This design was run with a modified .lib file in place of the original IHP SG13G2 PDK's. Gate delays, capacitances and power were changed (see the excerpt below), so these are not the results of the original IHP SG13G2. The PDK's .lef, .gds and wire RC files are unchanged.

File: config.mk
export PLATFORM = ihp-sg13g2
export DESIGN_NAME = movavg_inv_flat
export DESIGN_NICKNAME = d
export VERILOG_FILES = /design/src/rtl/movavg_inv_if.sv /design/src/rtl/movavg_inv.sv /design/src/flat_wrapper.sv
export SDC_FILE = /design/constraint.sdc
export NUM_CORES = 1
export LEC_CHECK = 0
export ABC_AREA = 1
export BUFFER_PORTS_ARGS = -buffer_cell sg13g2_buf_2
export CORE_MARGIN = 20
export CORE_UTILIZATION = 50
export DETAILED_ROUTE_END_ITERATION = 12
export LIB_FILES = /design/modified/sg13g2_stdcell_typ_1p20V_25C.lib
export PLACE_DENSITY = 0.72
export SYNTH_ARGS = -nofsm -noshare
export SYNTH_HDL_FRONTEND = slang
export SYNTH_SLANG_ARGS = --single-unit
File: constraint.sdc
create_clock -name clk -period 24.9 [get_ports clk]
set_clock_uncertainty 0.15 [all_clocks]
set_input_delay 1.245 -clock clk [delete_from_list [all_inputs] [get_ports clk]]
set_output_delay 1.245 -clock clk [all_outputs]
set_load 0.05 [all_outputs]
File: src/rtl/movavg_inv_if.sv
// movavg_inv_if: valid/ready stream carrying one lane-A/lane-B word pair per beat.
interface movavg_inv_if #(parameter int W = 64);
  logic         valid;
  logic         ready;
  logic [W-1:0] a;
  logic [W-1:0] b;
  modport master (output valid, a, b, input ready);
  modport slave  (input valid, a, b, output ready);
endinterface

File: src/rtl/movavg_inv.sv
// movavg_inv: inverse of the two-lane moving-sum filter; rebuilds the original sample pair from each sum pair.
module movavg_inv #(
  parameter int W  = 64,
  parameter int CW = 32
) (
  input  logic          clk,
  input  logic          reset,
  input  logic          clear,
  movavg_inv_if.slave   in_if,
  movavg_inv_if.master  out_if,
  output logic [CW-1:0] beat_count
);
  logic [W-1:0] pa1, pb1, pa2;
  logic [W-1:0] ha1, hb1, ha2;
  logic [W-1:0] a_k, b_k;
  logic         acc;
  assign in_if.ready = !out_if.valid || out_if.ready;
  assign acc = in_if.valid && in_if.ready;
  // clear makes a same-cycle beat see zero history, as after a forward-filter reset
  assign ha1 = clear ? '0 : pa1;
  assign hb1 = clear ? '0 : pb1;
  assign ha2 = clear ? '0 : pa2;
  assign b_k = in_if.b - ha1 - hb1 - ha2;
  assign a_k = in_if.a - b_k - ha1 - hb1;
  always_ff @(posedge clk or posedge reset) begin
    if (reset) begin
      pa1          <= '0;
      pb1          <= '0;
      pa2          <= '0;
      beat_count   <= '0;
      out_if.valid <= 1'b0;
      out_if.a     <= '0;
      out_if.b     <= '0;
    end else begin
      if (acc || clear) begin
        pa2 <= acc ? ha1 : '0;
        pa1 <= acc ? a_k : '0;
        pb1 <= acc ? b_k : '0;
      end
      beat_count <= (clear ? '0 : beat_count) + {{(CW-1){1'b0}}, acc};
      if (acc) begin
        out_if.valid <= 1'b1;
        out_if.a     <= a_k;
        out_if.b     <= b_k;
      end else if (out_if.ready) begin
        out_if.valid <= 1'b0;
      end
    end
  end
endmodule
File: src/flat_wrapper.sv
// flat-port wrapper written by rule: the top's interface ports become plain ports
module movavg_inv_flat 
#(
  parameter int W  = 64,
  parameter int CW = 32
)
  (clk, reset, clear, beat_count, in_if_valid, in_if_a, in_if_b, in_if_ready, out_if_valid, out_if_a, out_if_b, out_if_ready);
  movavg_inv_if #(.W(W)) in_if_i ();
  movavg_inv_if #(.W(W)) out_if_i ();
  input  logic clk;
  input  logic reset;
  input  logic clear;
  output logic [CW-1:0] beat_count;
  input wire logic [$bits(in_if_i.valid)-1:0] in_if_valid;
  input wire logic [$bits(in_if_i.a)-1:0] in_if_a;
  input wire logic [$bits(in_if_i.b)-1:0] in_if_b;
  output wire logic [$bits(in_if_i.ready)-1:0] in_if_ready;
  output wire logic [$bits(out_if_i.valid)-1:0] out_if_valid;
  output wire logic [$bits(out_if_i.a)-1:0] out_if_a;
  output wire logic [$bits(out_if_i.b)-1:0] out_if_b;
  input wire logic [$bits(out_if_i.ready)-1:0] out_if_ready;
  assign in_if_i.valid = in_if_valid;
  assign in_if_i.a = in_if_a;
  assign in_if_i.b = in_if_b;
  assign in_if_ready = in_if_i.ready;
  assign out_if_valid = out_if_i.valid;
  assign out_if_a = out_if_i.a;
  assign out_if_b = out_if_i.b;
  assign out_if_i.ready = out_if_ready;
  movavg_inv #(.W(W), .CW(CW)) u_core (.clk(clk), .reset(reset), .clear(clear), .in_if(in_if_i), .out_if(out_if_i), .beat_count(beat_count));
endmodule
File: ihp-sg13g2_excerpts/config.mk
# Some lines of ihp-sg13g2/config.mk
# A value set with ?= is a default, which the design's own settings replace.
export DONT_USE_CELLS += \
sg13g2_lgcp_1 \
sg13g2_sighold \
sg13g2_slgcp_1 \
sg13g2_dfrbp_2
export MIN_ROUTING_LAYER    ?= Metal2
export MAX_ROUTING_LAYER    ?= Metal5
File: ihp-sg13g2_excerpts/tech.lef
# Some lines of ihp-sg13g2/lef/sg13g2_tech.lef
LAYER Metal1
  TYPE ROUTING ;
  DIRECTION HORIZONTAL ;
  PITCH 0.42 ;
  WIDTH 0.16 ;
END Metal1
LAYER Metal2
  TYPE ROUTING ;
  DIRECTION VERTICAL ;
  PITCH 0.48 ;
  WIDTH 0.20 ;
END Metal2
LAYER Metal3
  TYPE ROUTING ;
  DIRECTION HORIZONTAL ;
  PITCH 0.42 ;
  WIDTH 0.20 ;
END Metal3
LAYER Metal4
  TYPE ROUTING ;
  DIRECTION VERTICAL ;
  PITCH 0.48 ;
  WIDTH 0.20 ;
END Metal4
LAYER Metal5
  TYPE ROUTING ;
  DIRECTION HORIZONTAL ;
  PITCH 0.42 ;
  WIDTH 0.20 ;
END Metal5
# Some lines of ihp-sg13g2/lef/sg13g2_stdcell.lef
SITE CoreSite
  CLASS CORE ;
  SIZE 0.48 BY 3.78 ;
END CoreSite
File: ihp-sg13g2_excerpts/setRC.tcl
# Some lines of ihp-sg13g2/setRC.tcl
# Resistance in kohm and capacitance in pF, per um of wire. Final timing uses extracted values instead.
set_layer_rc -layer Metal2 -resistance 2.53519E-03 -capacitance 1.69121E-04
set_layer_rc -layer Metal3 -resistance 1.54329E-03 -capacitance 1.82832E-04
set_layer_rc -layer Metal4 -resistance 6.31424E-04 -capacitance 1.66454E-04
set_layer_rc -layer Metal5 -resistance 6.84051E-04 -capacitance 8.57431E-05
set_wire_rc -signal -resistance 2.07259E-03 -capacitance 1.73072E-04
set_wire_rc -clock -resistance 2.48603E-03 -capacitance 1.44812E-04
File: ihp-sg13g2_excerpts/modified/cells.lib
/* Modified .lib (not the original IHP SG13G2 values) */
/* An excerpt, not the whole library; the values are the modified ones that the flow read. It holds,
   for a selection of cell families, the type with the most total area after synthesis of the first
   run. Some cells of the worst setup path after synthesis of the first run are included. Some of
   that path's arcs have their delay table, with only the index points near the path's slews and
   loads. Of an arc's conditions, only those that set its delay on the path are kept. Further tables
   are examples, with their first few index points only. Everything else is left out. */
/* /design/modified/sg13g2_stdcell_typ_1p20V_25C.lib (modified) */
library (sg13g2_stdcell_typ_1p20V_25C) {
  delay_model : table_lookup;
  capacitive_load_unit (1,pf);
  leakage_power_unit : "1pW";
  time_unit : "1ns";
  voltage_unit : "1V";
  nom_voltage : 1.2;
  power_lut_template (POWER_7x7ds1) {
    variable_1 : input_transition_time;
    variable_2 : total_output_net_capacitance;
  }
  lu_table_template (TIMING_DELAY_7x7ds1) {
    variable_1 : input_net_transition;
    variable_2 : total_output_net_capacitance;
  }
  power_lut_template (passive_POWER_7x1ds1) {
    variable_1 : input_transition_time;
  }
  cell (sg13g2_a21oi_1) {
    area : 9.072;
    cell_leakage_power : 232.388;
    pin (Y) {
      direction : "output";
      function : "!((A1*A2)+B1)";
      max_capacitance : 0.3;
    }
    pin (A1) {
      direction : "input";
      capacitance : 0.00328517;
      rise_capacitance : 0.00325465;
      fall_capacitance : 0.00331569;
    }
    pin (A2) {
      direction : "input";
      capacitance : 0.00332394;
      rise_capacitance : 0.00337444;
      fall_capacitance : 0.00327344;
    }
    pin (B1) {
      direction : "input";
      capacitance : 0.00313734;
      rise_capacitance : 0.00321419;
      fall_capacitance : 0.00306049;
    }
  }
  cell (sg13g2_a22oi_1) {
    area : 10.8486;
    pin (Y) {
      direction : "output";
      function : "!((A1*A2)+(B1*B2))";
      max_capacitance : 0.3;
      timing () {
        related_pin : "B2";
        timing_sense : negative_unate;
        timing_type : combinational;
        when : "(A1 * !A2)";
        cell_rise (TIMING_DELAY_7x7ds1) {
          index_1 ("0.0966, 0.174");
          index_2 ("0.001, 0.0234");
          values ( \
            "0.0843901, 0.238318", \
            "0.10384, 0.275406" \
          );
        }
      }
    }
    pin (A1) {
      direction : "input";
      capacitance : 0.00338293;
      rise_capacitance : 0.00335782;
      fall_capacitance : 0.00340805;
    }
    pin (A2) {
      direction : "input";
      capacitance : 0.0033743;
      rise_capacitance : 0.0034303;
      fall_capacitance : 0.00331832;
    }
    pin (B1) {
      direction : "input";
      capacitance : 0.00331128;
      rise_capacitance : 0.0034608;
      fall_capacitance : 0.00316176;
    }
    pin (B2) {
      direction : "input";
      capacitance : 0.00328678;
      rise_capacitance : 0.00335588;
      fall_capacitance : 0.00321768;
    }
  }
  cell (sg13g2_and2_1) {
    area : 9.072;
    cell_leakage_power : 216.048;
    pin (X) {
      direction : "output";
      function : "(A*B)";
      max_capacitance : 0.3;
      timing () {
        related_pin : "A";
        timing_sense : positive_unate;
        timing_type : combinational;
        cell_rise (TIMING_DELAY_7x7ds1) {
          index_1 ("0.0186, 0.0966");
          index_2 ("0.001, 0.0234");
          values ( \
            "0.107402, 0.218833", \
            "0.159549, 0.272557" \
          );
        }
      }
    }
    pin (A) {
      direction : "input";
      capacitance : 0.00190692;
      rise_capacitance : 0.00190828;
      fall_capacitance : 0.00190556;
    }
    pin (B) {
      direction : "input";
      capacitance : 0.00190209;
      rise_capacitance : 0.00194212;
      fall_capacitance : 0.00186206;
    }
  }
  cell (sg13g2_buf_16) {
    area : 45.36;
    cell_leakage_power : 2396.72;
    pin (X) {
      direction : "output";
      function : "A";
      max_capacitance : 4.8;
      timing () {
        related_pin : "A";
        timing_sense : positive_unate;
        timing_type : combinational;
        cell_fall (TIMING_DELAY_7x7ds1) {
          index_1 ("0.0186, 0.0966, 0.174");
          index_2 ("0.001, 0.3744");
          values ( \
            "0.0643854, 0.132151", \
            "0.10216, 0.171246", \
            "0.127241, 0.198409" \
          );
        }
      }
    }
    pin (A) {
      direction : "input";
      capacitance : 0.0126169;
      rise_capacitance : 0.0128285;
      fall_capacitance : 0.0124054;
    }
  }
  cell (sg13g2_dfrbpq_1) {
    area : 48.9888;
    cell_leakage_power : 1255.87;
    pin (Q) {
      direction : "output";
      function : "IQ";
      max_capacitance : 0.3;
      timing () {
        related_pin : "CLK";
        timing_sense : non_unate;
        timing_type : rising_edge;
        cell_rise (TIMING_DELAY_7x7ds1) {
          index_1 ("0.0186, 0.0966, 0.174");
          index_2 ("0.001, 0.0234");
          values ( \
            "0.15006, 0.212694", \
            "0.186128, 0.249314", \
            "0.21077, 0.27384" \
          );
        }
      }
    }
    pin (CLK) {
      direction : "input";
      capacitance : 0.0026312;
      rise_capacitance : 0.00282088;
      fall_capacitance : 0.00240989;
      internal_power () {
        rise_power (passive_POWER_7x1ds1) {
          index_1 ("0.0186, 0.0966, 0.174");
          values ( \
            "0.00927931, 0.00895482, 0.008977" \
          );
        }
      }
    }
    pin (D) {
      direction : "input";
      capacitance : 0.00134864;
      rise_capacitance : 0.00133905;
      fall_capacitance : 0.00135823;
    }
    pin (RESET_B) {
      direction : "input";
      capacitance : 0.00483233;
      rise_capacitance : 0.00484176;
      fall_capacitance : 0.00482446;
    }
    ff (IQ,IQN) {
      clear : "RESET_B'";
      clocked_on : "CLK";
      next_state : "D";
    }
  }
  cell (sg13g2_inv_1) {
    area : 5.4432;
    cell_leakage_power : 117.816;
    pin (Y) {
      direction : "output";
      function : "!(A)";
      max_capacitance : 0.3;
    }
    pin (A) {
      direction : "input";
      capacitance : 0.00283878;
      rise_capacitance : 0.00289001;
      fall_capacitance : 0.00278755;
    }
  }
  cell (sg13g2_inv_16) {
    area : 34.4736;
    pin (Y) {
      direction : "output";
      function : "!(A)";
      max_capacitance : 4.8;
      timing () {
        related_pin : "A";
        timing_sense : negative_unate;
        timing_type : combinational;
        cell_rise (TIMING_DELAY_7x7ds1) {
          index_1 ("0.0186, 0.0966");
          index_2 ("0.001, 0.3744, 0.624");
          values ( \
            "0.0300399, 0.139669, 0.208551", \
            "0.0527431, 0.206286, 0.277699" \
          );
        }
      }
    }
    pin (A) {
      direction : "input";
      capacitance : 0.0431052;
      rise_capacitance : 0.0438714;
      fall_capacitance : 0.0423389;
    }
  }
  cell (sg13g2_nand2_1) {
    area : 7.2576;
    cell_leakage_power : 124.306;
    pin (Y) {
      direction : "output";
      function : "!(A*B)";
      max_capacitance : 0.3;
      internal_power () {
        related_pin : "B";
        rise_power (POWER_7x7ds1) {
          index_1 ("0.0186, 0.0966, 0.174");
          index_2 ("0.001, 0.0234");
          values ( \
            "0.00164961, 0.00177438", \
            "0.0015206, 0.00165926", \
            "0.00161898, 0.00160711" \
          );
        }
      }
    }
    pin (A) {
      direction : "input";
      capacitance : 0.00236646;
      rise_capacitance : 0.00240066;
      fall_capacitance : 0.00233226;
    }
    pin (B) {
      direction : "input";
      capacitance : 0.00244206;
      rise_capacitance : 0.00253874;
      fall_capacitance : 0.00234536;
    }
  }
  cell (sg13g2_nand2_2) {
    area : 10.8864;
    pin (Y) {
      direction : "output";
      function : "!(A*B)";
      max_capacitance : 0.6;
      timing () {
        related_pin : "B";
        timing_sense : negative_unate;
        timing_type : combinational;
        cell_fall (TIMING_DELAY_7x7ds1) {
          index_1 ("0.0186, 0.0966");
          index_2 ("0.001, 0.0468");
          values ( \
            "0.0399124, 0.15849", \
            "0.068253, 0.202482" \
          );
        }
      }
    }
    pin (A) {
      direction : "input";
      capacitance : 0.00458513;
      rise_capacitance : 0.00466106;
      fall_capacitance : 0.0045092;
    }
    pin (B) {
      direction : "input";
      capacitance : 0.00468477;
      rise_capacitance : 0.00488089;
      fall_capacitance : 0.00448864;
    }
  }
  cell (sg13g2_nor2_1) {
    area : 7.2576;
    cell_leakage_power : 155.067;
    pin (Y) {
      direction : "output";
      function : "!(A+B)";
      max_capacitance : 0.3;
    }
    pin (A) {
      direction : "input";
      capacitance : 0.00273661;
      rise_capacitance : 0.00271096;
      fall_capacitance : 0.00276226;
    }
    pin (B) {
      direction : "input";
      capacitance : 0.00262715;
      rise_capacitance : 0.00269349;
      fall_capacitance : 0.00256081;
    }
  }
  cell (sg13g2_nor2_2) {
    area : 10.8864;
    pin (Y) {
      direction : "output";
      function : "!(A+B)";
      max_capacitance : 0.3;
      timing () {
        related_pin : "A";
        timing_sense : negative_unate;
        timing_type : combinational;
        cell_rise (TIMING_DELAY_7x7ds1) {
          index_1 ("0.0186, 0.0966, 0.174");
          index_2 ("0.001, 0.0234, 0.039");
          values ( \
            "0.0433341, 0.116823, 0.166716", \
            "0.0690009, 0.150588, 0.201356", \
            "0.0820494, 0.176803, 0.230533" \
          );
        }
      }
    }
    pin (A) {
      direction : "input";
      capacitance : 0.00522299;
      rise_capacitance : 0.00518184;
      fall_capacitance : 0.00526414;
    }
    pin (B) {
      direction : "input";
      capacitance : 0.00504389;
      rise_capacitance : 0.00517601;
      fall_capacitance : 0.00491176;
    }
  }
  cell (sg13g2_o21ai_1) {
    area : 9.072;
    cell_leakage_power : 364.723;
    pin (Y) {
      direction : "output";
      function : "!((A1+A2)*B1)";
      max_capacitance : 0.3;
      timing () {
        related_pin : "A1";
        timing_sense : negative_unate;
        timing_type : combinational;
        cell_rise (TIMING_DELAY_7x7ds1) {
          index_1 ("0.0186, 0.0966, 0.174");
          index_2 ("0.001, 0.0234");
          values ( \
            "0.082215, 0.275061", \
            "0.117278, 0.314919", \
            "0.140077, 0.349031" \
          );
        }
      }
    }
    pin (A1) {
      direction : "input";
      capacitance : 0.00320297;
      rise_capacitance : 0.00329097;
      fall_capacitance : 0.00311497;
    }
    pin (A2) {
      direction : "input";
      capacitance : 0.00317357;
      rise_capacitance : 0.00335116;
      fall_capacitance : 0.00299598;
    }
    pin (B1) {
      direction : "input";
      capacitance : 0.00304915;
      rise_capacitance : 0.00313464;
      fall_capacitance : 0.00296366;
    }
  }
  cell (sg13g2_or2_1) {
    area : 9.072;
    cell_leakage_power : 203.364;
    pin (X) {
      direction : "output";
      function : "(A+B)";
      max_capacitance : 0.3;
      timing () {
        related_pin : "A";
        timing_sense : positive_unate;
        timing_type : combinational;
        cell_rise (TIMING_DELAY_7x7ds1) {
          index_1 ("0.0186, 0.0966");
          index_2 ("0.001, 0.0234, 0.039");
          values ( \
            "0.0822954, 0.178618, 0.24203", \
            "0.136554, 0.233641, 0.29713" \
          );
        }
      }
    }
    pin (A) {
      direction : "input";
      capacitance : 0.00234531;
      rise_capacitance : 0.00233634;
      fall_capacitance : 0.00235428;
    }
    pin (B) {
      direction : "input";
      capacitance : 0.00218226;
      rise_capacitance : 0.00223151;
      fall_capacitance : 0.00213301;
    }
  }
  cell (sg13g2_xnor2_1) {
    area : 14.5152;
    cell_leakage_power : 461.598;
    pin (Y) {
      direction : "output";
      function : "!(A^B)";
      max_capacitance : 0.3;
      timing () {
        related_pin : "B";
        timing_sense : non_unate;
        timing_type : combinational;
        cell_rise (TIMING_DELAY_7x7ds1) {
          index_1 ("0.0186, 0.0966, 0.174");
          index_2 ("0.001, 0.0234, 0.039");
          values ( \
            "0.044783, 0.1712, 0.256721", \
            "0.0716671, 0.205412, 0.291209", \
            "0.0885277, 0.237972, 0.32469" \
          );
        }
      }
      internal_power () {
        related_pin : "B";
        rise_power (POWER_7x7ds1) {
          index_1 ("0.0186, 0.0966, 0.174");
          index_2 ("0.001, 0.0234, 0.039");
          values ( \
            "0.00811375, 0.00808003, 0.00789595", \
            "0.00776982, 0.00793062, 0.00789155", \
            "0.00777551, 0.00794484, 0.00788875" \
          );
        }
      }
    }
    pin (A) {
      direction : "input";
      capacitance : 0.00550935;
      rise_capacitance : 0.00554188;
      fall_capacitance : 0.00547683;
    }
    pin (B) {
      direction : "input";
      capacitance : 0.00498654;
      rise_capacitance : 0.00500742;
      fall_capacitance : 0.00496567;
    }
  }
}
# results with the modified .lib
Word level (Yosys, flattened, before mapping). Index checks and enable logic that the tools add are counted. Widths: inputs -> output; s select.

Bits in registers: 353. Bits in latches: 0. Memory bits (writable): 0. Bits in read-only memories: 0. Bits of input ports: 133. Output and inout port bits: 162. Word-level logic and storage cells: 28. Memories: 0.

$add $sub $neg: 7. Multipliers: 0. Divide/modulo/power cells: 0. $lt $le $gt $ge: 0. Equality and inequality tests: 0. Shifts and indexed selects: 0. Multiplexer cells: 9. Bitwise logic cells: 0. Reductions and logical operators: 5.

Operators by type and width (number): $mux 64 (6); $sub 64x64->64 (6); $add 32x1->32 (1); $mux 32 (1); $logic_or 1x1->1 (2); $mux 1 (2); $reduce_bool 2->1 (1); $logic_and 1x1->1 (1); $logic_not 1->1 (1).

Longest topological paths before layout. Gate-level depths: netlist of the first run.

Word-level depth: 8. Depth in mapped cells: 77. Depth with buffers taken out: 76.

Worst setup path after synthesis of the first run. Ideal clock, no wire load.

Kind: input to register. Start point: input port clear. End point: register, netlist name u_core.out_if.a[63]. Library setup time: 115 ps. Data arrival time: 6137 ps. Required time: 24635 ps. Setup slack: 18498 ps. Stages: 70. Path buffers: 3. Cell sequence: buf_16 -> inv_16 -> buf_16 -> nand3_1 -> a22oi_1 -> xnor2_1 -> nand2_2 -> nand2b_2 -> buf_8 -> xnor2_1 -> nand2_2 -> nor2_2 -> nor2b_2 -> nor2b_2 -> nor2b_2 -> nor2b_2 -> nor2b_2 -> nor2_2 -> [... 34 more ...] -> xnor2_1 -> xor2_1 -> xor2_1 -> xnor2_1 -> nand2_2 -> nor3_2 -> nand2_2 -> nand2_2 -> nand2_2 -> nand2_2 -> nand2_2 -> nand2_2 -> nand2_2 -> nand2_2 -> nand2_2 -> nand3_1 -> nand3_1 -> nand2_1.

Word-level cells in the longest chain between the ends: 7. Elaborated cells on any way between the ends: 9. Those cells by class: add/sub: 6; mux: 3.

RTL lines: start, declared (RTL line flat_wrapper.sv:12) `input logic clear;`; $mux 64 (RTL line movavg_inv.sv:20) `assign ha1 = clear ? '0 : pa1;`; $sub 64x64->64 (3 in a row) (RTL line movavg_inv.sv:23) `assign b_k = in_if.b - ha1 - hb1 - ha2;`; $sub 64x64->64 (2 in a row) (RTL line movavg_inv.sv:24) `assign a_k = in_if.a - b_k - ha1 - hb1;`; $sub 64x64->64 * (RTL line movavg_inv.sv:24).

Every way passes the cells marked *; elsewhere a longest branch is shown, timed or not. A chain may end at the register's enable or synchronous reset.

Worst setup path after layout of the first run.
Start point: input port clear. End point: register u_core.pa1[62].

Word-level cells in the longest chain between the ends: 8. Elaborated cells on any way between the ends: 11. Those cells by class: add/sub: 6; mux: 4; reduce/logical: 1.

RTL lines: $mux 64 (RTL line movavg_inv.sv:20); $sub 64x64->64 (3 in a row) (RTL line movavg_inv.sv:23); $sub 64x64->64 (3 in a row) (RTL line movavg_inv.sv:24); $mux 64 (RTL line movavg_inv.sv:37) `pa1 <= acc ? a_k : '0;`; end signal, assigned (RTL line movavg_inv.sv:37); end, declared (RTL line movavg_inv.sv:13) `logic [W-1:0] pa1, pb1, pa2;`.

Parallel ways exist; a longest one is shown, timed or not.

Use of the excerpt's cells after synthesis of the first run.
Instances and area: dfrbpq_1 (number 353, total area 17293.0 um^2); xnor2_1 (number 380, total area 5515.8 um^2); nand2_1 (number 481, total area 3490.9 um^2); o21ai_1 (number 382, total area 3465.5 um^2); a21oi_1 (number 358, total area 3247.8 um^2); nor2_1 (number 438, total area 3178.8 um^2); inv_1 (number 518, total area 2819.6 um^2); nand2_2 (number 188, total area 2046.6 um^2); nor2_2 (number 77, total area 838.3 um^2); buf_16 (number 17, total area 771.1 um^2); a22oi_1 (number 19, total area 206.1 um^2); and2_1 (number 6, total area 54.4 um^2); inv_16 (number 1, total area 34.5 um^2); or2_1 (number 3, total area 27.2 um^2); other types (21) (number 679, total area 7616.9 um^2); all cells (number 3900, total area 50606.5 um^2).

Cell delays on the worst setup path before layout of the first run. Ideal clock, no wire load.

Kind: input to register. Arrival at the input port: 1.2450 ns.

Arc by arc: buf_16 (timing arc A to X, edge in and out fall to fall, input transition 0.0000 ns, load 0.0838 pF, arc delay 0.0703 ns); inv_16 (timing arc A to Y, edge in and out fall to rise, input transition 0.0316 ns, load 0.0363 pF, arc delay 0.0448 ns); buf_16 (timing arc A to X, edge in and out rise to rise, input transition 0.0326 ns, load 0.0416 pF, arc delay 0.0722 ns); nand3_1 (timing arc A to Y, edge in and out rise to fall, input transition 0.0254 ns, load 0.0077 pF, arc delay 0.1038 ns); a22oi_1 (timing arc B2 to Y, edge in and out fall to rise, input transition 0.1068 ns, load 0.0082 pF, arc delay 0.1374 ns); xnor2_1 (timing arc A to Y, edge in and out rise to rise, input transition 0.1233 ns, load 0.0148 pF, arc delay 0.1654 ns); nand2_2 (timing arc A to Y, edge in and out rise to fall, input transition 0.1482 ns, load 0.0045 pF, arc delay 0.0799 ns); nand2b_2 (timing arc B to Y, edge in and out fall to rise, input transition 0.0575 ns, load 0.0064 pF, arc delay 0.0461 ns); buf_8 (timing arc A to X, edge in and out rise to rise, input transition 0.0384 ns, load 0.0127 pF, arc delay 0.0715 ns); xnor2_1 (timing arc B to Y, edge in and out rise to rise, input transition 0.0213 ns, load 0.0152 pF, arc delay 0.1262 ns); nand2_2 (timing arc A to Y, edge in and out rise to fall, input transition 0.1533 ns, load 0.0053 pF, arc delay 0.0836 ns); nor2_2 (timing arc A to Y, edge in and out fall to rise, input transition 0.0608 ns, load 0.0052 pF, arc delay 0.0720 ns); [... 46 more ...]; nand2_2 (timing arc B to Y, edge in and out rise to fall, input transition 0.0881 ns, load 0.0045 pF, arc delay 0.0753 ns); nand2_2 (timing arc A to Y, edge in and out fall to rise, input transition 0.0398 ns, load 0.0138 pF, arc delay 0.0545 ns); nand2_2 (timing arc A to Y, edge in and out rise to fall, input transition 0.0536 ns, load 0.0045 pF, arc delay 0.0542 ns); nand2_2 (timing arc A to Y, edge in and out fall to rise, input transition 0.0440 ns, load 0.0097 pF, arc delay 0.0482 ns); nand2_2 (timing arc A to Y, edge in and out rise to fall, input transition 0.0440 ns, load 0.0045 pF, arc delay 0.0509 ns); nand2_2 (timing arc A to Y, edge in and out fall to rise, input transition 0.0378 ns, load 0.0097 pF, arc delay 0.0460 ns); nand2_2 (timing arc A to Y, edge in and out rise to fall, input transition 0.0422 ns, load 0.0045 pF, arc delay 0.0503 ns); nand2_2 (timing arc A to Y, edge in and out fall to rise, input transition 0.0385 ns, load 0.0097 pF, arc delay 0.0463 ns); nand2_2 (timing arc A to Y, edge in and out rise to fall, input transition 0.0443 ns, load 0.0047 pF, arc delay 0.0515 ns); nand3_1 (timing arc A to Y, edge in and out fall to rise, input transition 0.0384 ns, load 0.0026 pF, arc delay 0.0433 ns); nand3_1 (timing arc B to Y, edge in and out rise to fall, input transition 0.0439 ns, load 0.0047 pF, arc delay 0.1004 ns); nand2_1 (timing arc A to Y, edge in and out fall to rise, input transition 0.0778 ns, load 0.0013 pF, arc delay 0.0474 ns).

Data arrival time: 6.1366 ns. Required time: 24.6345 ns. Setup slack: 18.4979 ns.

# results with the modified .lib
==> results of run 1 <==
## layout make-up
| cell class | count | area (sq um) |
|---|---|---|
| Sequential cell | 353 | 17300 |
| Multi-Input combinational cell | 2907 | 28800 |
| Timing Repair Buffer | 468 | 3930 |
| Clock buffer | 59 | 2650 |
| Fill cell | 5692 | 44000 |
| Inverter | 545 | 3060 |
## flip-flops by register name (all words and copies together), names as in the netlist
register,flops
u_core.beat_count,32
u_core.out_if.valid,1
u_core.pa2,64
u_core.out_if.b,64
u_core.pa1,64
u_core.pb1,64
u_core.out_if.a,64
## cells by family after synthesis
logic type | after synthesis | share of synthesized area, %
buf+inv | 640 | 8.98
compound gates | 777 | 14.2
simple gates | 1525 | 25.3
flops | 353 | 34.2
xor+xnor | 605 | 17.4
## metrics by stage
stage	setup WS (ns)	cells	hold slack (ns)	instance area [sq um]
after floorplan	14.46	3900	0.124	50600
after global placement	16.91	4273	0.150	53100
after detailed placement	16.74	4273	0.144	53100
after CTS	17.04	4332	0.150	55700
after global routing	16.28	4332	0.177	55700
final	16.96	4332	0.157	55700
## Yosys cell counts, drive strengths merged
library cell  instances  area share (%)
nor3                 13            0.26
or2                   4           0.075
nand4                 5            0.11
inv                 545             6.0
xor2                225             6.5
nand3b                5            0.13
dfrbpq              353              34
buf                  95             2.9
nor2                515             7.9
xnor2               380              11
nand2               669              11
o21ai               382             6.8
a22oi                19            0.41
a221oi                1           0.029
and2                  6            0.11
a21o                  7            0.18
nand3                27            0.48
nand2b              106             2.0
a21oi               368             6.7
nor2b               175             3.2
## layer usage
metal	vias up	GRT usage, %	part of all wire (%)	wire length (microns)
Metal3	241	19.0	50	51300
Metal1	13200	-	-	-
Metal2	10300	21.9	49	49700
Metal4	5	0.0695	1.3	1380
Metal5	-	0	0.057	58
## worst register-to-register path, delay by kind of cell, from the launching register on
kind                      cells  stage delay, ns
and+or+nand+nor              62            4.56
xor gates and xnor gates      5            0.79
AOI/OAI and AO/OA             2            0.47
DFF                           1            0.17
buffers and inverters         1            0.08
## how the worst max path moves through the flow
stage                                           end  slack [ns]  cells past startpoint
floorplan            u_core.beat_count[0]$_DFF_PP0_       14.46                      1
global placement    u_core.out_if.a[62]$_DFFE_PP0P_       16.91                     71
detailed placement  u_core.out_if.a[62]$_DFFE_PP0P_       16.74                     73
CTS                 u_core.out_if.a[62]$_DFFE_PP0P_       17.04                     73
global route             u_core.pa1[63]$_DFFE_PP0P_       16.28                     67
finish                   u_core.pa1[62]$_DFFE_PP0P_       16.96                     73
==> impl_metrics.json, run 1 <==
{
  "avgSynthCellArea_sq_um": 13.0,
  "grt_setup_unrepaired": "false",
  "finalSetupViolations": 0,
  "placeableCoreArea_sq_mm": 0.0997,
  "cp_slowest_stage_delay_ns": 0.25,
  "post-cts-setup-buffer-count": 0,
  "areaGrowthSynthToFinish_pct": 10.1,
  "clock.fmax_mhz": 126,
  "layout_commonest_cell": "inv_1",
  "setup.worst_path.start": "clear",
  "regToRegSetupSlack_ns": 18.62,
  "detail_route.vias_per_cell": 5.49,
  "post_cts_resize_count": 0,
  "routed_wl_microns": 102000,
  "last_weighted_congestion_value_of_the_routability_driven_placer": 0.551,
  "antenna_found_initial": 0,
  "final_net_count": 4462,
  "number_of_drc_violations_after_detailed_routing": 0,
  "row_count": 83,
  "period_utilization_pct": 31.9,
  "post-route-min-period_ns": 7.94,
  "timing.critical_path.buf_inv": 9,
  "synth-warning-count": 1,
  "worst_hold_startpoint": "u_core.pa1[62]$_DFFE_PP0P_",
  "crit_arrival_ns": 7.94,
  "crit_end_element": "register",
  "setup-tns-final_ns": 0,
  "globalRouteOverflowTotal": 0,
  "dpl.hpwl_microns": 84700,
  "diodes": 0,
  "rr_worst_depth": 70,
  "class_of_the_most_critical_hold_timing_path": "register to register",
  "drv_cap": 0,
  "netlist_area_sq_mm": 0.0506,
  "worst_path_most_repeated_cell": "nand2_2",
  "io_pins": 295,
  "postSynthNetCount": 4033,
  "die_height_microns": 358,
  "worstHoldEndpoint": "u_core.pa1[62]$_DFFE_PP0P_",
  "post_drt_wl_per_cell_microns": 23.6,
  "holdBufCountCts": 0,
  "hold_violations": 0,
  "port_buffers": 294,
  "tap-cell-count": 0,
  "synth.yosys.seq_area_share_pct": 34.2,
  "clkSlewWorstSetupHoldPaths_ns": 0.02,
  "antenna_violating_nets_post_route": 0,
  "worst_ep_required_time_ns": 24.90,
  "tritoncts": "done",
  "grt_start_max_net_pins": 9,
  "dr_total_vias": 23800,
  "tritoncts.num_buffers": 54,
  "ctsHtreeMaxLevel": 3,
  "grt_first_pass_wirelength_microns": 157000,
  "slew_violations": 0,
  "first_global_vias": 24400,
  "slowest_stage": "buf_1",
  "clock_tree.buffer_depth": 3,
  "worst_r2r_startpoint": "u_core.pa1[1]$_DFFE_PP0P_",
  "critical_path.top_delay_family": "simple AND/OR/NAND/NOR gates",
  "synthCells": 3900,
  "drive_gt1_share_pct": 15.8,
  "design.die.area_sq_mm": 0.128,
  "mostFrequentLayoutCells": "inv_1 (518), nand2_1 (481), nor2_1 (438), o21ai_1 (382), xnor2_1 (380)",
  "initial_utilization_pct": 50.8,
  "cts.root.buffer_cell": "buf_16",
  "synth_cell_types": 35,
  "drt_iter0_markers": 822,
  "r2r_endpoint": "u_core.pa1[62]$_DFFE_PP0P_",
  "cp_max_fo": 8,
  "clkLatencyLatePin_ns": 0.27,
  "fp.dieW_microns": 358,
  "fanout_violations": 0,
  "hold_path_depth": 2,
  "drtPass1Iterations": 4,
  "worstMarginPinSlew_ns": 0.338,
  "outcome": "complete, no violations",
  "postSynthRegisterBits": 353,
  "grt_util_all_layers_pct": 10.2,
  "max-slew-margin-rel_pct": 86.5,
  "clock_sink_count": 353,
  "worstSetupPathType": "input pin to register",
  "timing.critical_path.from_type": "input pin",
  "fin_util_pct": 55.9
}
Power of run 1 is not shown: default switching activity piles up to over one toggle a cycle in this logic, so the estimate is an artifact.
==> inputs of run 2 (changes only) <==
==> constraint.sdc (replaced) <==
create_clock -name clk -period 7.88 [get_ports clk]
set_clock_uncertainty 0.15 [all_clocks]
set_input_delay 0.394 -clock clk [delete_from_list [all_inputs] [get_ports clk]]
set_output_delay 0.394 -clock clk [all_outputs]
set_load 0.05 [all_outputs]
# results with the modified .lib
==> run 2 against run 1 <==
Net effect: utilization about the same; count of clock-buffer cells in the layout unchanged; cell area about the same; worst hold slack better by 0.00057 ns.
==> impl_metrics.json, run 2 (same netlist as run 1, synthesis figures left out) <==
{
  "hold_path_depth": 2,
  "worst_path_most_repeated_cell": "nand2_2",
  "worst_r2r_startpoint": "u_core.pb1[0]$_DFFE_PP0P_",
  "first_global_vias": 24600,
  "tap-cell-count": 0,
  "post_drt_wl_per_cell_microns": 23.7,
  "max-slew-margin-rel_pct": 87.5,
  "fp.dieW_microns": 358,
  "mostFrequentLayoutCells": "inv_1 (517), nand2_1 (481), nor2_1 (438), o21ai_1 (382), xnor2_1 (380)",
  "cp_slowest_stage_delay_ns": 0.28,
  "die_height_microns": 358,
  "period_utilization_pct": 88.0,
  "drive_gt1_share_pct": 15.9,
  "clock.fmax_mhz": 144,
  "regToRegSetupSlack_ns": 1.63,
  "dpl.hpwl_microns": 84900,
  "worst_hold_startpoint": "u_core.pa1[62]$_DFFE_PP0P_",
  "io_pins": 295,
  "ctsHtreeMaxLevel": 3,
  "layout_commonest_cell": "inv_1",
  "drv_cap": 0,
  "tritoncts.num_buffers": 54,
  "clkLatencyLatePin_ns": 0.27,
  "slowest_stage": "buf_1",
  "last_weighted_congestion_value_of_the_routability_driven_placer": 0.560,
  "antenna_found_initial": 0,
  "holdBufCountCts": 0,
  "worstHoldEndpoint": "u_core.pa1[62]$_DFFE_PP0P_",
  "worstSetupPathType": "input pin to register",
  "hold_violations": 0,
  "antenna_violating_nets_post_route": 0,
  "post_cts_resize_count": 0,
  "setup-tns-final_ns": 0,
  "clock_tree.buffer_depth": 3,
  "grt_first_pass_wirelength_microns": 158000,
  "row_count": 83,
  "worstMarginPinSlew_ns": 0.314,
  "crit_arrival_ns": 6.94,
  "crit_end_element": "register",
  "class_of_the_most_critical_hold_timing_path": "register to register",
  "fanout_violations": 0,
  "number_of_drc_violations_after_detailed_routing": 0,
  "cts.root.buffer_cell": "buf_16",
  "rr_worst_depth": 71,
  "diodes": 0,
  "finalSetupViolations": 0,
  "grt_start_max_net_pins": 9,
  "worst_ep_required_time_ns": 7.89,
  "timing.critical_path.from_type": "input pin",
  "detail_route.vias_per_cell": 5.49,
  "dr_total_vias": 23800,
  "cp_max_fo": 8,
  "place.detailed.instances": 4277,
  "drtPass1Iterations": 5,
  "areaGrowthSynthToFinish_pct": 10.1,
  "drt_iter0_markers": 869,
  "r2r_endpoint": "u_core.pa1[63]$_DFFE_PP0P_",
  "clkSlewWorstSetupHoldPaths_ns": 0.03,
  "slew_violations": 0,
  "routed_wl_microns": 103000,
  "grt_setup_unrepaired": "false",
  "port_buffers": 294,
  "post-cts-setup-buffer-count": 0,
  "final-instance-count-excl-fill": 4336,
  "initial_utilization_pct": 50.8,
  "clock_sink_count": 353,
  "globalRouteOverflowTotal": 0,
  "placeableCoreArea_sq_mm": 0.0997,
  "grt_util_all_layers_pct": 10.2,
  "tritoncts": "done",
  "post-route-min-period_ns": 6.93,
  "outcome": "complete, no violations",
  "design.die.area_sq_mm": 0.128,
  "final_net_count": 4466
}
==> run 2: cell count changes in the layout (fill, tap and decap cells not counted) <==
cell / change
buf_1: +2
buf_2: +2
inv_1: -1
inv_2: +1
==> run 2: metal layers <==
layer	global-route usage (%)	vias up	routed length [microns]
Metal5	0	-	83
Metal4	0.0397	8	1220
Metal3	19.2	239	51800
Metal2	21.8	10300	49500
Metal1	-	13200	-
==> run 2: layout make-up <==
class / count / area, sq um
fillers: 5682 / 44000
multi-input cells: 2907 / 28800
flip-flops and latches: 353 / 17300
repair buffers: 472 / 3960
inverters: 545 / 3060
clock buffers: 59 / 2650
==> run 2: critical path: cells and delay by family <==
| family | cells | cell delay, ns |
|---|---|---|
| simple gates | 49 | 3.78 |
| buf+inv | 8 | 1.46 |
| xor+xnor | 8 | 1.10 |
| compound gates | 2 | 0.19 |
==> run 2: how the worst max path moves through the flow <==
| stage | startpoint | cells past startpoint | end |
|---|---|---|---|
| floorplan | clear | 70 | u_core.out_if.a[63]$_DFFE_PP0P_ |
| global placement | clear | 66 | u_core.pa1[63]$_DFFE_PP0P_ |
| detailed placement | clear | 67 | u_core.pa1[63]$_DFFE_PP0P_ |
| CTS | clear | 67 | u_core.pa1[63]$_DFFE_PP0P_ |
| global route | clear | 67 | u_core.out_if.a[63]$_DFFE_PP0P_ |
| finish | clear | 67 | u_core.pa1[63]$_DFFE_PP0P_ |
==> run 2: metrics by stage <==
| step | hold WS (ns) | instance area [sq um] | setup WS, ns | util [%] |
|---|---|---|---|---|
| 2_1_floorplan | 0.124 | 50600 | 2.33 | - |
| 3_3_place_gp | 0.149 | 53100 | 0.867 | 53.2 |
| 3_5_place_dp | 0.152 | 53100 | 0.761 | 53.2 |
| 4_1_cts | 0.159 | 55700 | 1.05 | 55.9 |
| 5_1_grt | 0.176 | 55700 | 0.219 | 55.9 |
| 6_report | 0.158 | 55700 | 0.946 | 55.9 |
Power of run 2 is left out for the same reason.
==> inputs of run 3 (changes only) <==
--- a/config.mk
+++ b/config.mk
@@ -5,13 +5,12 @@
 export SDC_FILE = /design/constraint.sdc
 export NUM_CORES = 1
 export LEC_CHECK = 0
-export ABC_AREA = 1
 export BUFFER_PORTS_ARGS = -buffer_cell sg13g2_buf_2
 export CORE_MARGIN = 20
 export CORE_UTILIZATION = 50
 export DETAILED_ROUTE_END_ITERATION = 12
 export LIB_FILES = /design/modified/sg13g2_stdcell_typ_1p20V_25C.lib
-export PLACE_DENSITY = 0.72
+export PLACE_DENSITY = 0.7
 export SYNTH_ARGS = -nofsm -noshare
 export SYNTH_HDL_FRONTEND = slang
 export SYNTH_SLANG_ARGS = --single-unit
# results with the modified .lib
==> run 3 against run 2 <==
Net effect: register-to-register slack got worse by 1.1 ns; synthesized area rose by 30%; cell count is 21% higher; global-route usage rose by 1.2 points; via count grew 44%; critical path depth is 30 lower; worst setup slack lost 0.56 ns; non-clock buffer count up 168; sequential share of layout area fell by 5.4 points; first-iteration DRC count up 130%; worst hold slack got worse by 0.022 ns.
==> impl_metrics.json, run 3 <==
{
  "tritoncts": "done",
  "postSynthNetCount": 5406,
  "post_drt_wl_per_cell_microns": 27.9,
  "cts.root.buffer_cell": "buf_16",
  "placeableCoreArea_sq_mm": 0.130,
  "drt_iter0_markers": 2015,
  "dominantRegCellSynth": "dfrbpq_1",
  "period_utilization_pct": 95.1,
  "areaGrowthSynthToFinish_pct": 2.56,
  "metal2_wire_length_microns": 73200,
  "initial_utilization_pct": 50.6,
  "grt_start_max_net_pins": 9,
  "globalRouteOverflowTotal": 0,
  "antenna_found_initial": 2,
  "final_net_count": 5374,
  "hold_violations": 0,
  "fin_util_pct": 51.9,
  "place.detailed.instances": 5126,
  "fp.dieW_microns": 403,
  "worst_path_most_repeated_cell": "o21ai_1",
  "grt_first_pass_wirelength_microns": 222000,
  "worstSetupPathType": "input pin to register",
  "outcome": "complete, no violations",
  "clock_tree.buffer_depth": 3,
  "io_pins": 295,
  "slowest_stage": "or4_1",
  "worst_ep_required_time_ns": 7.89,
  "synth-warning-count": 1,
  "last_weighted_congestion_value_of_the_routability_driven_placer": 0.539,
  "diodes": 0,
  "worstMarginPinSlew_ns": 0.490,
  "drv_cap": 0,
  "drtPass1Iterations": 5,
  "finalSetupViolations": 0,
  "postSynthRegisterBits": 353,
  "number_of_drc_violations_after_detailed_routing": 0,
  "clkLatencyLatePin_ns": 0.29,
  "cp_max_fo": 8,
  "synth.yosys.seq_area_share_pct": 26.3,
  "synth_top_cells_by_count": "nand2_1 (626), buf_1 (551), xnor2_1 (514)",
  "max-slew-margin-rel_pct": 80.5,
  "ctsHtreeMaxLevel": 3,
  "dpl.hpwl_microns": 121000,
  "mostFrequentLayoutCells": "nand2_1 (625), xnor2_1 (514), nor2_1 (495), o21ai_1 (432), a21oi_1 (373)",
  "detail_route.vias_per_cell": 6.54,
  "timing.critical_path.from_type": "input pin",
  "routed-wl-metal4_microns": 6650,
  "clock.fmax_mhz": 133,
  "yosys.area.top_type_share_pct": 26.3,
  "yosysMostFrequentCell": "nand2_1",
  "post-synth-top-area-cell": "dfrbpq_1",
  "antenna_violating_nets_post_route": 0,
  "avgSynthCellArea_sq_um": 12.5,
  "post-route-min-period_ns": 7.49,
  "die_height_microns": 403,
  "synth_cell_types": 40,
  "highest_layer_used_for_signal_routing": "Metal5",
  "routed-wl-metal3_microns": 66500,
  "finalHoldWorstSlack_ns": 0.136,
  "grt_util_all_layers_pct": 11.4,
  "setup-tns-final_ns": 0,
  "port_buffers": 294,
  "tritoncts.num_buffers": 54,
  "first_global_vias": 33200,
  "fanout_violations": 0,
  "design.die.area_sq_mm": 0.162,
  "slew_violations": 0,
  "ys_top_cells_by_area": "dfrbpq_1 (26%), xnor2_1 (11%), nand2_1 (6.9%)",
  "layout_commonest_cell": "nand2_1",
  "class_of_the_most_critical_hold_timing_path": "register to register",
  "crit_arrival_ns": 7.50,
  "cp_slowest_stage_delay_ns": 0.39,
  "routed_wl_microns": 146000,
  "netlist_area_sq_mm": 0.0658,
  "synthCells": 5273,
  "drive_gt1_share_pct": 8.27,
  "num-fill-cells": 7749,
  "dr_total_vias": 34300,
  "final-instance-count-excl-fill": 5246,
  "row_count": 95,
  "clkSlewWorstSetupHoldPaths_ns": 0.02,
  "clock_sink_count": 353,
  "crit_end_element": "register",
  "tap-cell-count": 0
}
-- run 3: timing repair --
action | CTS | global route
setup buffers | 0 | 59
setup endpoints to repair | 0 | 18
resized for setup | 0 | 8
hold buffers | 0 | 0
hold endpoints to repair | 0 | 0
-- run 3: cell families after synthesis --
logic type,after synthesis,synth area share [%]
buffers and inverters,914,11.0
AND/OR/NAND/NOR,1979,25.5
multiplexers,62,1.71
AO/OA/AOI/OAI,1272,20.2
flip-flops,353,26.3
XOR/XNOR,693,15.3
-- run 3: worst max-delay path: cells and delay by family --
family                    cells  cell delay (ns)
and+or+nand+nor              13             3.13
AOI/OAI and AO/OA            18             2.92
buffers and inverters         5             0.82
xor gates and xnor gates      1             0.23
-- run 3: worst paths after layout --
| kind | start | endpoint | slack [ns] | depth (start not counted) |
|---|---|---|---|---|
| worst min register to register | u_core.out_if.b[0]$_DFFE_PP0P_ | u_core.out_if.b[0]$_DFFE_PP0P_ | 0.14 | 2 |
| max in group asynchronous | reset | u_core.out_if.a[31]$_DFFE_PP0P_ | 5.39 | 10 |
| worst max register to register | u_core.pa1[13]$_DFFE_PP0P_ | u_core.pa1[63]$_DFFE_PP0P_ | 0.57 | 37 |
| worst max-delay path | clear | u_core.pa1[63]$_DFFE_PP0P_ | 0.39 | 37 |
| worst min-delay path | u_core.out_if.b[0]$_DFFE_PP0P_ | u_core.out_if.b[0]$_DFFE_PP0P_ | 0.14 | 2 |
| min in group asynchronous | reset | u_core.beat_count[10]$_DFF_PP0_ | 0.28 | 2 |
-- run 3: final cells by class --
type	count	area [sq um]	area share, %
multi-input combinational	4006	41300	61.2
timing repair buffer	640	5220	7.74
clock buffer	60	2630	3.89
inverter	186	1020	1.51
clock inverter	1	10.9	0.0161
sequential	353	17300	25.6
-- run 3: per-stage QoR --
step	area (sq um)	worst slack, ns
2_1_floorplan	65800	1.83
3_3_place_gp	64400	-0.0221
3_5_place_dp	64400	-0.140
4_1_cts	67000	0.167
5_1_grt	67500	-0.0366
6_report	67500	0.385
-- run 3: layer usage --
layer   GRT usage (%)  up-vias
Metal5              0        -
Metal4          0.171        8
Metal3           19.0     1013
Metal2           27.1    15800
Metal1              -    17500
Power of run 3 is left out for the same reason.
